===== src/rtl/retire_stage_pkg.sv =====
// Shared definitions for the in-order retire stage.
//  - datapath widths (XLEN, ROB tag, register index, retire counter)
//  - retire FSM state encodings, exported on the debug state port
//  - rob_retire_packet_t: the ROB head entry as seen by the retire stage
//  - rf_write_eligible(): architectural write qualifier (x0 is never written)
package retire_stage_pkg;

  localparam int XLEN      = 32;
  localparam int ROB_TAG_W = 6;
  localparam int REG_W     = 5;
  localparam int CNT_W     = 32;

  localparam logic [1:0] RS_IDLE   = 2'd0;
  localparam logic [1:0] RS_STORE  = 2'd1;
  localparam logic [1:0] RS_FLUSH  = 2'd2;
  localparam logic [1:0] RS_HALTED = 2'd3;

  typedef struct packed {
    logic                 valid;
    logic                 ready;
    logic [ROB_TAG_W-1:0] tag;
    logic [REG_W-1:0]     dest;
    logic [XLEN-1:0]      value;
    logic                 reg_valid;
    logic                 is_store;
    logic [XLEN-1:0]      st_addr;
    logic [XLEN-1:0]      st_data;
    logic                 mispredict;
    logic [XLEN-1:0]      target;
    logic                 halt;
  } rob_retire_packet_t;

  function automatic logic rf_write_eligible(input logic reg_valid,
                                             input logic [REG_W-1:0] dest);
    return reg_valid && (dest != '0);
  endfunction

endpackage


===== src/rtl/retire_stage.sv =====
// In-order commit stage sitting directly behind the reorder buffer.
// Looks at the ROB head every cycle and commits at most one instruction:
// regfile write + map-table clear, store release over a req/ack handshake,
// mispredict redirect with full flush, or halt.
//
// Ports
//  clock, reset            clock; asynchronous active-low reset
//  head_*                  ROB head entry fields
//  st_req_ack              memory accepted the outstanding store this cycle
//  retire_entry, rob_clear ROB pop / machine-wide squash at the next posedge
//  rf_wr_*                 architectural regfile write port
//  map_clear_en/_tag       map-table clear for the retiring tag
//  redirect_valid/_pc      fetch redirect on mispredict
//  st_req_valid/_addr/_data registered store request
//  halted                  sticky halt flag
//  retired_count           wrapping count of retired instructions
//  dbg_state_o             current retire FSM state
//
// Store handshake: st_req_valid/addr/data are registered. Once valid rises,
// addr and data stay stable until a cycle in which st_req_ack=1; that cycle
// completes the transfer and valid drops at the following edge. An ack while
// no request is outstanding has no effect.
module retire_stage
  import retire_stage_pkg::*;
(
  input  logic                 clock,
  input  logic                 reset,
  input  logic                 head_valid,
  input  logic                 head_ready,
  input  logic [ROB_TAG_W-1:0] head_tag,
  input  logic [REG_W-1:0]     head_dest,
  input  logic [XLEN-1:0]      head_value,
  input  logic                 head_reg_valid,
  input  logic                 head_is_store,
  input  logic [XLEN-1:0]      head_st_addr,
  input  logic [XLEN-1:0]      head_st_data,
  input  logic                 head_mispredict,
  input  logic [XLEN-1:0]      head_target,
  input  logic                 head_halt,
  input  logic                 st_req_ack,
  output logic                 retire_entry,
  output logic                 rob_clear,
  output logic                 rf_wr_en,
  output logic [REG_W-1:0]     rf_wr_idx,
  output logic [XLEN-1:0]      rf_wr_data,
  output logic                 map_clear_en,
  output logic [ROB_TAG_W-1:0] map_clear_tag,
  output logic                 redirect_valid,
  output logic [XLEN-1:0]      redirect_pc,
  output logic                 st_req_valid,
  output logic [XLEN-1:0]      st_req_addr,
  output logic [XLEN-1:0]      st_req_data,
  output logic                 halted,
  output logic [CNT_W-1:0]     retired_count,
  output logic [1:0]           dbg_state_o
);

  rob_retire_packet_t head;
  logic               commit;
  logic               wr_ok;

  logic [1:0]       state_q,     state_d;
  logic             st_valid_q,  st_valid_d;
  logic [XLEN-1:0]  st_addr_q,   st_addr_d;
  logic [XLEN-1:0]  st_data_q,   st_data_d;
  logic             halted_q,    halted_d;
  logic [CNT_W-1:0] count_q,     count_d;

  assign head = '{valid:      head_valid,
                  ready:      head_ready,
                  tag:        head_tag,
                  dest:       head_dest,
                  value:      head_value,
                  reg_valid:  head_reg_valid,
                  is_store:   head_is_store,
                  st_addr:    head_st_addr,
                  st_data:    head_st_data,
                  mispredict: head_mispredict,
                  target:     head_target,
                  halt:       head_halt};

  assign commit = head.valid && head.ready;
  assign wr_ok  = rf_write_eligible(head.reg_valid, head.dest);

  // Next state and combinational commit outputs. Everything stays zero
  // while reset is asserted so the ROB never sees a pop during reset.
  always_comb begin
    state_d        = state_q;
    st_valid_d     = st_valid_q;
    st_addr_d      = st_addr_q;
    st_data_d      = st_data_q;
    halted_d       = halted_q;
    retire_entry   = 1'b0;
    rob_clear      = 1'b0;
    rf_wr_en       = 1'b0;
    rf_wr_idx      = '0;
    rf_wr_data     = '0;
    map_clear_en   = 1'b0;
    map_clear_tag  = '0;
    redirect_valid = 1'b0;
    redirect_pc    = '0;

    if (reset) begin
      case (state_q)
        RS_IDLE: begin
          if (commit) begin
            if (head.halt) begin
              retire_entry = 1'b1;
              halted_d     = 1'b1;
              state_d      = RS_HALTED;
            end else if (head.is_store) begin
              // The store retires only once memory accepts it.
              st_valid_d = 1'b1;
              st_addr_d  = head.st_addr;
              st_data_d  = head.st_data;
              state_d    = RS_STORE;
            end else begin
              retire_entry = 1'b1;
              if (wr_ok) begin
                rf_wr_en      = 1'b1;
                rf_wr_idx     = head.dest;
                rf_wr_data    = head.value;
                map_clear_en  = 1'b1;
                map_clear_tag = head.tag;
              end
              if (head.mispredict) begin
                rob_clear      = 1'b1;
                redirect_valid = 1'b1;
                redirect_pc    = head.target;
                state_d        = RS_FLUSH;
              end
            end
          end
        end
        RS_STORE: begin
          if (st_req_ack) begin
            retire_entry = 1'b1;
            st_valid_d   = 1'b0;
            state_d      = RS_IDLE;
          end
        end
        RS_FLUSH: begin
          // Bubble while the squash propagates; the head is stale here.
          state_d = RS_IDLE;
        end
        default: begin
          // RS_HALTED absorbs until reset.
          state_d = RS_HALTED;
        end
      endcase
    end
  end

  assign count_d = retire_entry ? count_q + CNT_W'(1) : count_q;

  always_ff @(posedge clock or negedge reset) begin
    if (!reset) begin
      state_q    <= RS_IDLE;
      st_valid_q <= 1'b0;
      st_addr_q  <= '0;
      st_data_q  <= '0;
      halted_q   <= 1'b0;
    end else begin
      state_q    <= state_d;
      st_valid_q <= st_valid_d;
      st_addr_q  <= st_addr_d;
      st_data_q  <= st_data_d;
      halted_q   <= halted_d;
    end
  end

  always_ff @(posedge clock or negedge reset) begin
    if (!reset) begin
      count_q <= '0;
    end else begin
      count_q <= count_d;
    end
  end

  assign st_req_valid  = st_valid_q;
  assign st_req_addr   = st_addr_q;
  assign st_req_data   = st_data_q;
  assign halted        = halted_q;
  assign retired_count = count_q;
  assign dbg_state_o   = state_q;

endmodule


===== config.mk =====
export PLATFORM = asap7
export DESIGN_NAME = retire_stage
export DESIGN_NICKNAME = d
export VERILOG_FILES = /design/src/rtl/retire_stage_pkg.sv /design/src/rtl/retire_stage.sv
export SDC_FILE = /design/constraint.sdc
export NUM_CORES = 1
export LEC_CHECK = 0
export ABC_AREA = 1
export BUFFER_PORTS_ARGS = -buffer_cell BUFx3_ASAP7_75t_R
export CORE_MARGIN = 1
export CORE_UTILIZATION = 53
export CORNER = TC
export DETAILED_ROUTE_END_ITERATION = 8
export GPL_ROUTABILITY_DRIVEN = 0
export PLACE_DENSITY_LB_ADDON = 0.1
export SYNTH_ARGS = -nofsm -noshare
export SYNTH_HDL_FRONTEND = slang
export SYNTH_SLANG_ARGS = --single-unit

===== constraint.sdc =====
# times in ps, capacitances in fF
create_clock -name clock -period 695 [get_ports clock]
set_input_delay 34.75 -clock clock [delete_from_list [all_inputs] [get_ports clock]]
set_output_delay 34.75 -clock clock [all_outputs]
set_load 5 [all_outputs]

Word-level counts from Yosys, hierarchy flattened
Index checks and enable logic that the tools add are counted.
{"block": "totals", "inputBits": 148, "wordCells": 77, "ff_bits": 100, "out_inout_bits": 180}
{"block": "op_classes", "eq_ne": 7, "add_sub_neg": 1, "n_reduce_logical": 9, "muxes": 53, "bitwise": 1}
{"operator": "$mux W32", "n": 12}
{"operator": "$mux W6", "n": 6}
{"operator": "$add A32 B1 Y32 const B", "n": 1}
{"operator": "$mux W5", "n": 6}
{"operator": "$mux W1", "n": 21}
{"operator": "$mux W2", "n": 5}
{"operator": "$ne A2 B2 Y1 const B", "n": 4}
{"operator": "$reduce_and A4 Y1", "n": 2}
{"operator": "$pmux W2 S3", "n": 1}
{"operator": "$reduce_and A6 Y1", "n": 1}
{"operator": "$reduce_and A5 Y1", "n": 1}
{"operator": "$reduce_bool A5 Y1", "n": 1}
{"operator": "$ne A4 B4 Y1 const B", "n": 1}
{"operator": "$pmux W1 S2", "n": 2}
{"operator": "$eq A2 B1 Y1 const B", "n": 1}
{"operator": "$eq A2 B2 Y1 const B", "n": 1}
{"operator": "$logic_and A1 B1 Y1", "n": 2}
{"operator": "$logic_not A2 Y1", "n": 1}
{"operator": "$reduce_bool A2 Y1", "n": 1}
{"operator": "$not A1 Y1", "n": 1}

Longest topological paths before layout
Gate-level depths: netlist of run 1.
{"block": "logic_depth", "depth_word": 8, "ltp_mapped": 8, "depth_no_buf": 7}

Worst setup path after synthesis of run 1
OpenSTA, ideal clock, no wires.
{"block": "synth_path", "path_type": "register to output", "startpoint": "reg state_q[1], in the netlist dbg_state_o[1]", "endpoint": "out rob_clear", "arrival_ps": 300.2, "t_required_ps": 660.2, "slack_ps": 360.1, "path_buffers": 3, "stages_incl_launch_ff": 8, "cell_sequence": "DFFASRHQNx1 NAND2x2 OR2x2 OR5x1 BUFx2 BUFx3 INVx1 BUFx2"}
{"block": "synth_via", "elab_chain_cells": 3}
{"element": "from (decl)", "line_no": "retire_stage.sv:62", "source": "logic [1:0] state_q, state_d;"}
{"element": "from (signal assigned)", "line_no": "retire_stage.sv:164", "source": "state_q <= state_d;"}
{"element": "$logic_not A2 Y1"}
{"element": "$mux W1 (2 in series)"}
{"element": "to (decl)", "line_no": "retire_stage.sv:42", "source": "output logic rob_clear,"}
No other way between the ends.

Final worst setup path of run 1
{"block": "layout_path", "startpoint": "reg state_q[1], in the netlist dbg_state_o[1]", "endpoint": "out rf_wr_data[28]"}
{"block": "layout_via", "elab_chain_cells": 3}
{"element": "$logic_not A2 Y1", "line_no": "retire_stage.sv:104", "source": "case (state_q)"}
{"element": "$mux W32", "line_no": "retire_stage.sv:104"}
{"element": "$mux W32", "line_no": "retire_stage.sv:103", "source": "if (reset) begin"}
{"element": "to (decl)", "line_no": "retire_stage.sv:45", "source": "output logic [XLEN-1:0] rf_wr_data,"}
No other way between the ends.

==> run_results.csv, run 1 <==
group,metric,value,unit
global_routing,grt_max_degree,129,
yosys,seq_area_frac_synth,42.2,%
power,finalPower,843,uW
global_routing,grt_usage,13.9,%
layout,final_common_cell,"BUFx3",
setup_path,worstSetupEndpointType,"primary output",
route,drt-initial-drc-count,196,
clock_network,path_clk_slew,30,ps
yosys,yosysWarnings,1,
route,vias,8013,
yosys,ys_seq_elements,100,
layout,layout_common_cells,"BUFx3 (329), INVx1 (153), NAND2x1 (127), BUFx2 (127)",
sta,setup_tns,0,ps
sta,slew_violations,0,
floorplan,row_count,47,
setup_path,critPathLaunchType,"flip-flop",
setup_path,required,660,ps
sta,post-route-min-period,455,ps
yosys,synth_area,89.9,sq um
route,post_drt_via_cell_ratio,5.98,
route,antenna_left,0,
floorplan,die_width,15.0,um
sta,fmax,2.20,GHz
sta,fin_skew,6.20,ps
global_routing,grt_overflow,0,
sta,min_period_over_period,65.5,%
yosys,synthFlopType,"DFFASRHQNx1",
setup_path,worstPathArrival,421,ps
clock_network,postCtsHoldBufs,83,
setup_path,cp_cell_sequence,"NAND2x2 -> OR2x2 -> OR3x1 -> NOR2x2 -> AND2x2 -> BUFx3",
setup_path,max_stage_delay,86,ps
power,power.density,6340,mW/mm^2
yosys,syn_area_per_cell,0.128,sq um
setup_path,crit_slowest_cell,"DFFASRHQNx1",
clock_network,cts_buffers,9,
power,leakagePower,123,nW
setup_path,critical_path_class,"flip-flop to primary output",
clock_network,htreeDepth,3,
clock_network,ctsResizeCount,0,
clock_network,cts-root-buf,"BUFx4",
yosys,syn_inst,703,
flow_run,max_cap_violations,0,
place,io_buffers,327,
setup_path,path_buf_inv,1,
floorplan,die_h,15.0,um
place,placed_cell_area,122,sq um
clock_network,cts_sinks,100,
layout,design_area,133,sq um
floorplan,initial_core_util,54.6,%
clock_network,cts_tree,"built",
global_routing,grt_pass1_vias,7287,
sta,grt_setup_unrepaired,"no",
layout,finish.net_count,1391,
yosys,synthArstFlopShare,100,%
layout,antennaDiodeCount,0,
sta,setup_viol,0,
sta,worst_pin_slew,256,ps
layout,area_growth,47.9,%
route,post-route-drc-count,0,
clock_network,cts_setup_buffers,0,
clock_network,clk_latency,69,ps
route,wl_per_cell,2.00,um
route,dr.pass1.iters,2,
yosys,ys_types,30,
place,hpwl,1.90,mm
global_routing,grt_first_pass_wirelength,3.94,mm
sta,max_slew_margin,20.1,%
floorplan,ios,328,
sta,hold_viol_final,0,
setup_path,crit_path_max_fanout,40,
setup_path,cp_top_family,"simple AND/OR/NAND/NOR gates",
floorplan,coreArea,164,sq um
status,outcome,"finished, final reports clean",
route,routed_wl,2.68,mm
hold_path,hold_class,"input port to asynchronous set/reset pin",
layout,drive_gt1_share,49.9,%
power,vdd_ir_drop_max,2.23,mV
clock_network,clock_path_buffers,2,
floorplan,dieArea,226,sq um
[final timing paths]
kind / from / to / slack (ps) / cells after the start
setup reg to reg: dbg_state_o[1] / st_req_addr[26] / 312 / 6
setup / recovery: dbg_state_o[1] / rf_wr_data[28] / 240 / 6
hold / removal: reset / st_req_data[25] / 3 / 2
min in group clock: head_st_addr[23] / st_req_addr[23] / 4 / 3
hold reg to reg: halted / halted / 66 / 2
max in group asynchronous: reset / retired_count[8] / 550 / 3
[registers in the layout, indices dropped and copies added (netlist names)]
register and count:
retired_count 32, st_req_addr 32, st_req_data 32, dbg_state_o 2, halted 1, st_req_valid 1
[report_power, final]
part | switching (mW) | internal (mW)
clock network | 0.0613 | 0.0332
logic | 0.243 | 0.202
registers | 0.0542 | 0.249
[area by class of cell]
class | instances | area [sq um]
tap | 94 | 2.74
inverter | 154 | 6.77
clock inverter | 5 | 0.437
sequential | 100 | 37.9
tie | 100 | 4.37
fill | 799 | 31.5
timing repair buffer | 457 | 38.2
multi-input combinational | 421 | 41.4
clock buffer | 10 | 1.12
[cell families (layout without fill, tap and decap cells)]
family | Yosys count | count (layout) | synth area share [%]
AND/OR/NAND/NOR | 310 | 310 | 31.8
XOR/XNOR | 22 | 22 | 3.93
flip-flops | 100 | 100 | 42.2
other | 1 | 100 | 0.0487
buffers and inverters | 181 | 626 | 11.7
AO/OA/AOI/OAI | 89 | 89 | 10.4
[worst reg2reg max path, stage by stage, from the launching register on]
cell and delay (ps):
DFFASRHQNx1 86, NAND2x2 25, OR2x2 32, OR4x1 36, BUFx6f 54, NAND2x1 102
OA21x2 29
[synthesized netlist by cell type, types with 2 or more instances]
cell,n,area [sq um]
DFFASRHQNx1,100,37.9
OAI21x1,6,0.700
XOR2x2,22,3.53
OA21x2,69,7.04
BUFx2,4,0.292
OR3x1,5,0.437
NOR2x1,100,8.75
AOI22x1,2,0.292
AOI21x1,8,0.933
AO21x1,4,0.350
NOR3x1,8,1.28
AND3x1,7,0.612
BUFx12f,7,1.84
INVx1,153,6.69
AND2x2,45,3.94
BUFx3,12,1.05
AND2x4,10,1.46
BUFx6f,3,0.437
NAND2x1,127,11.1
[through the flow]
step           instances  setup slack [ps]  utilization (%)  hold WS (ps)
6_report            1341               240             80.8          2.97
5_1_grt             1341               227             80.8        0.0456
4_1_cts             1297               246             78.9       0.00867
3_5_place_dp        1199               284             74.3          60.6
3_3_place_gp        1199               288             74.3          60.5
2_1_floorplan        802               360                -          13.6
[routing by layer]
metal,up-vias,global-route usage [%],wire length [um]
M1,3031,-,-
M2,4116,27.8,822
M3,708,29.0,1330
M4,158,6.73,379
M5,0,4.52,147
M6,0,0,0
M7,-,0,0
Power figures use the tool's default switching activity.
==> run 2: changes to the inputs <==
--- a/config.mk
+++ b/config.mk
@@ -5,10 +5,10 @@
 export SDC_FILE = /design/constraint.sdc
 export NUM_CORES = 1
 export LEC_CHECK = 0
-export ABC_AREA = 1
+export ABC_AREA = 0
 export BUFFER_PORTS_ARGS = -buffer_cell BUFx3_ASAP7_75t_R
 export CORE_MARGIN = 1
-export CORE_UTILIZATION = 53
+export CORE_UTILIZATION = 42
 export CORNER = TC
 export DETAILED_ROUTE_END_ITERATION = 8
 export GPL_ROUTABILITY_DRIVEN = 0
==> constraint.sdc (replaced) <==
# times in ps, capacitances in fF
create_clock -name clock -period 370 [get_ports clock]
set_input_delay 18.5 -clock clock [delete_from_list [all_inputs] [get_ports clock]]
set_output_delay 18.5 -clock clock [all_outputs]
set_load 5 [all_outputs]
==> run 2 against run 1 <==
The run now ends with negative hold slack unresolved. Total power increased by 93%. Cell count decreased by 5.1%. Non-clock buffer count increased by 78. Via count decreased by 9.2%. Critical endpoint is now rf_wr_data[21]. Highest routed layer unchanged.
==> run_results.csv, run 2 <==
group,metric,value,unit
global_routing,grt_first_pass_wirelength,3.63,mm
route,vias,7273,
sta,max_slew_margin,21.0,%
setup_path,max_stage_delay,71,ps
clock_network,cts_buffers,9,
clock_network,cts_sinks,100,
yosys,syn_inst,551,
clock_network,clock_path_buffers,2,
global_routing,grt_usage,11.8,%
setup_path,required,352,ps
route,routed_wl,2.33,mm
flow_run,max_cap_violations,0,
route,post_drt_via_cell_ratio,5.72,
route,dr.pass1.iters,4,
floorplan,initial_core_util,42.8,%
hold_path,hold_class,"input port to asynchronous set/reset pin",
sta,post-route-min-period,357,ps
status,violations,"negative hold slack",
route,post-route-drc-count,0,
sta,setup_tns,0,ps
layout,multiInputGateArea,31.1,sq um
yosys,seq_area_frac_synth,50.1,%
floorplan,die_width,15.4,um
clock_network,clk_latency,68,ps
yosys,synthFlopType,"DFFASRHQNx1",
sta,grt_setup_unrepaired,"no",
route,wl_per_cell,1.83,um
place,hpwl,1.71,mm
layout,utilization,72.0,%
layout,drive_gt1_share,56.8,%
route,drt-initial-drc-count,208,
sta,fin_skew,5.19,ps
clock_network,cts_tree,"built",
floorplan,row_count,49,
layout,antennaDiodeCount,0,
floorplan,dieArea,238,sq um
yosys,synth_commonest_cells,"INVx1 (105), DFFASRHQNx1 (100), AND2x2 (76)",
setup_path,cp_cell_sequence,"AND5x2 -> AND3x2 -> OA21x2 -> AND2x2 -> BUFx3",
yosys,synthTopCellsByArea,"DFFASRHQNx1 (50%), AND2x2 (8.8%), NOR2x1 (8.1%), AO21x1 (7.9%), XNOR2x2 (6.2%)",
floorplan,die_h,15.4,um
setup_path,critical_path_class,"flip-flop to primary output",
sta,hold_viol_final,15,
clock_network,path_clk_slew,31,ps
layout,finish.net_count,1317,
power,vdd_ir_drop_max,4.36,mV
setup_path,cp_top_family,"simple AND/OR/NAND/NOR gates",
clock_network,htreeDepth,3,
yosys,synthArstFlopShare,100,%
setup_path,worstSetupEndpointType,"primary output",
yosys,synth_largest_area_cell,"DFFASRHQNx1",
sta,fmax,2.80,GHz
yosys,ys_seq_elements,100,
layout,area_growth,68.0,%
layout,fill_cells,966,
setup_path,path_buf_inv,1,
yosys,syn_area_per_cell,0.137,sq um
yosys,synth_most_common_cell,"INVx1",
floorplan,ios,328,
setup_path,crit_slowest_cell,"DFFASRHQNx1",
global_routing,grt_overflow,0,
layout,layout.cells.non_filler,1272,
power,finalPower,1.62,mW
yosys,yosysWarnings,1,
place,dp.cells,1055,
sta,setup_viol,0,
sta,min_period_over_period,96.6,%
setup_path,worstPathArrival,339,ps
sta,slew_violations,0,
power,leakagePower,114,nW
yosys,synth_top_area_share,50.1,%
global_routing,grt_max_degree,105,
yosys,synth_area,75.6,sq um
setup_path,crit_path_max_fanout,20,
global_routing,grt_pass1_vias,6755,
route,antenna_left,0,
yosys,ys_types,23,
layout,ff_latch_area,37.9,sq um
layout,final_common_cell,"BUFx3",
layout,layout_common_cells,"BUFx3 (334), BUFx2 (198), INVx1 (105)",
place,io_buffers,327,
sta,holdWs,-14.5,ps
status,outcome,"finished with violations",
sta,worst_pin_slew,253,ps
power,power.density,12800,mW/mm^2
floorplan,coreArea,176,sq um
clock_network,cts-root-buf,"BUFx4",
setup_path,critPathLaunchType,"flip-flop",
-- run 2: cell types whose count changed after synthesis, sizes merged, moves of 5 or more --
cell / delta
NAND2: -125
AO21: +64
OR4: +15
OR3: +14
AOI21: -5
NOR3: -7
OAI21: -5
NOR2: -31
INV: -49
OR5: +6
OA21: -65
AND2: +21
XOR2: -22
XNOR2: +30
-- run 2: kinds of logic (layout without fill, tap and decap cells) --
family / after synthesis / count (layout) / share of synthesized area, %
compound gates: 77 / 78 / 9.18
buf+inv: 133 / 656 / 8.77
other cells: 1 / 100 / 0.0578
flops: 100 / 100 / 50.1
simple gates: 210 / 210 / 25.5
xor+xnor: 30 / 30 / 6.38
-- run 2: metrics by stage --
stage                     setup WS [ps]  hold slack [ps]  area [sq um]
after detailed placement           44.2             41.9           110
final                              12.6            -14.5           127
after floorplan                    65.6            -2.66          79.9
after global placement             50.0             41.6           110
after global routing              0.329            0.811           127
after CTS                         0.248            0.221           127
-- run 2: routing by layer --
metal / global-route usage, % / wire length (um)
M7: 0 / 0
M6: 0 / 0
M5: 3.73 / 112
M4: 5.14 / 265
M3: 23.3 / 1110
M2: 25.6 / 842
-- run 2: layout make-up --
| class | instances | share of cell area [%] |
|---|---|---|
| Clock buffer | 9 | 0.723 |
| Clock inverter | 7 | 0.884 |
| Inverter | 105 | 3.62 |
| Multi-Input combinational cell | 318 | 24.5 |
| Sequential cell | 100 | 29.8 |
| Tap cell | 98 | 2.25 |
| Tie cell | 100 | 3.44 |
| Timing Repair Buffer | 535 | 34.7 |
-- run 2: worst min-delay path: stages --
cell and delay, ps:
BUFx2 15, BUFx3 18, BUFx6f 42
-- run 2: final timing paths --
path                                    from           endpoint  slack [ps]  cells after the start
min reg2reg                retired_count[31]  retired_count[31]          68                      2
max reg2reg                 retired_count[9]  retired_count[19]          44                      5
min                                    reset   retired_count[8]         -15                      3
max in group asynchronous              reset  retired_count[12]         295                      3
max                           dbg_state_o[1]     rf_wr_data[21]          13                      5
min in group clock             head_is_store       st_req_valid           5                      4
-- run 2: timing repair --
action,4_1_cts,5_1_grt
endpoints found under the hold margin,166,4
setup endpoints to repair,40,38
gates resized for setup,1,0
cloned,1,0
hold buffers,194,4
setup buffers,0,2
-- run 2: report_power, final --
group | total, mW | internal [mW] | switching [mW]
Combinational | 0.887 | 0.439 | 0.448
Sequential | 0.562 | 0.470 | 0.0922
Clock | 0.176 | 0.0559 | 0.120
Total | 1.62 | 0.964 | 0.660
==> run 3: changes to the inputs <==
--- a/config.mk
+++ b/config.mk
@@ -5,10 +5,10 @@
 export SDC_FILE = /design/constraint.sdc
 export NUM_CORES = 1
 export LEC_CHECK = 0
-export ABC_AREA = 0
+export ABC_AREA = 1
 export BUFFER_PORTS_ARGS = -buffer_cell BUFx3_ASAP7_75t_R
 export CORE_MARGIN = 1
-export CORE_UTILIZATION = 42
+export CORE_UTILIZATION = 44
 export CORNER = TC
 export DETAILED_ROUTE_END_ITERATION = 8
 export GPL_ROUTABILITY_DRIVEN = 0
==> run 3 against run 2 <==
Combinational power is 4.3% higher. The run now ends clean. Critical path type unchanged. Total power is 3.4% higher. Clock skew is 0.50 ps higher.
==> run_results.csv, run 3 (synthesis results as in run 1) <==
group,metric,value,unit
setup_path,critPathLaunchType,"flip-flop",
sta,max_slew_margin,23.4,%
layout,finish.net_count,1477,
sta,setup_tns,0,ps
place,hpwl,1.88,mm
setup_path,required,352,ps
route,routed_wl,2.59,mm
setup_path,critical_path_class,"flip-flop to primary output",
power,comb_power_share,55.1,%
hold_path,hold_path_end,"st_req_valid",
clock_network,htreeDepth,3,
layout,layout_common_cells,"BUFx3 (338), BUFx2 (196), INVx1 (153)",
global_routing,gr-usage-m4,6.00,%
layout,design_area,141,sq um
route,dr.pass1.iters,4,
route,wl_per_cell,1.80,um
hold_path,min_from,"head_is_store",
global_routing,grt_overflow,0,
floorplan,dieArea,265,sq um
place,io_buffers,327,
clock_network,cts-root-buf,"BUFx4",
sta,fin_skew,5.68,ps
clock_network,path_clk_slew,31,ps
power,p_int,987,uW
sta,fmax,2.79,GHz
power,power.density,11900,mW/mm^2
power,clock_power_share,11.1,%
power,vdd_ir_drop_max,4.40,mV
layout,area_growth,56.9,%
sta,slew_violations,0,
global_routing,grt_first_pass_wirelength,3.89,mm
setup_path,worstSetupEndpointType,"primary output",
power,p_seq_share,33.8,%
power,switching_power,693,uW
floorplan,row_count,52,
route,post-route-drc-count,0,
hold_path,hold_class,"input port to flip-flop",
power,leakagePower,135,nW
global_routing,grt_usage,11.5,%
setup_path,r2r_end,"st_req_addr[28]",
setup_path,r2r_setup_slack,37,ps
layout,final_common_cell,"BUFx3",
layout,utilization,70.4,%
sta,setup_viol,0,
clock_network,clock_path_buffers,2,
global_routing,grt_busiest_layer,"M2",
route,drt-initial-drc-count,159,
flow_run,max_cap_violations,0,
sta,min_period_over_period,96.7,%
layout,antennaDiodeCount,0,
route,antenna_left,0,
setup_path,crit_path_max_fanout,33,
clock_network,clk_latency,68,ps
place,placed_cell_area,124,sq um
clock_network,cts_tree,"built",
global_routing,use_m3,22.3,%
route,post_drt_via_cell_ratio,5.65,
floorplan,die_width,16.3,um
floorplan,die_h,16.3,um
floorplan,coreArea,200,sq um
global_routing,grt_max_degree,102,
setup_path,r2r_start,"dbg_state_o[1]",
floorplan,ios,328,
layout,drive_gt1_share,53.2,%
power,p_sw_share,41.2,%
clock_network,cts_sinks,100,
global_routing,m2_usage,23.8,%
layout,fill_cells,1047,
status,outcome,"finished, final reports clean",
global_routing,grt_pass1_vias,7788,
sta,worst_pin_slew,245,ps
sta,post-route-min-period,358,ps
clock_network,cts_buffers,9,
floorplan,initial_core_util,44.9,%
setup_path,reg2reg_depth,7,
route,vias,8124,
hold_path,whs_path_depth,4,
setup_path,worstPathArrival,339,ps
sta,hold_viol_final,0,
sta,grt_setup_unrepaired,"no",
run 3: cell type report:
cell class	count	area (sq um)	area share, %
repair buffers	543	45.3	32.1
multi-input cells	421	41.4	29.4
flip-flops and latches	100	37.9	26.9
inverters	154	6.77	4.80
tie cells	100	4.37	3.10
well taps	104	3.03	2.15
clock buffers	10	1.09	0.776
clock inverters	6	1.09	0.776
run 3: per-stage QoR:
step | worst slack (ps) | hold slack, ps | power [mW] | cells
CTS | 9.66 | 0.0422 | 1.67 | 1428
floorplan | 51.3 | -2.66 | 1.11 | 802
finish | 12.2 | 4.37 | 1.68 | 1438
global placement | 47.0 | 44.2 | 1.37 | 1221
detailed placement | 44.3 | 44.3 | 1.38 | 1221
global route | 0.527 | 0.00380 | 1.73 | 1438
run 3: worst max path at each step:
| stage | from | to | slack, ps | depth (start not counted) |
|---|---|---|---|---|
| final | dbg_state_o[1] | redirect_valid | 12 | 6 |
| after floorplan | dbg_state_o[1] | rob_clear | 51 | 7 |
| after detailed placement | dbg_state_o[1] | rf_wr_data[29] | 44 | 7 |
| after global routing | dbg_state_o[1] | redirect_valid | 0.5 | 6 |
| after CTS | dbg_state_o[1] | rf_wr_data[9] | 10 | 7 |
| after global placement | dbg_state_o[1] | st_req_addr[28] | 47 | 6 |
run 3: timing repair:
item	4_1_cts	5_1_grt
hold endpoints to repair	166	14
setup buffers	3	2
endpoints found under the setup margin	34	32
hold buffers	188	8
gates resized for setup	2	0
pin swaps	1	1
run 3: critical path, cell delays in order (launching register included):
cell         delay (ps)
DFFASRHQNx1          73
NAND2x2              20
OR2x2                30
OR5x1                48
BUFx6f               35
INVx1                24
BUFx3                28
run 3: power groups by stage:
stage	clock network (mW)	registers (mW)	logic (mW)
finish	0.186	0.568	0.925
floorplan	0	0.563	0.552
detailed placement	0	0.574	0.802
CTS	0.189	0.564	0.918
global placement	0	0.577	0.797
global route	0.199	0.574	0.960
run 3: metal layers:
metal,wire [um],vias to the layer above
M3,1190,651
M6,0,0
M4,351,215
M7,0,-
M5,211,0
M1,-,3204
M2,839,4054
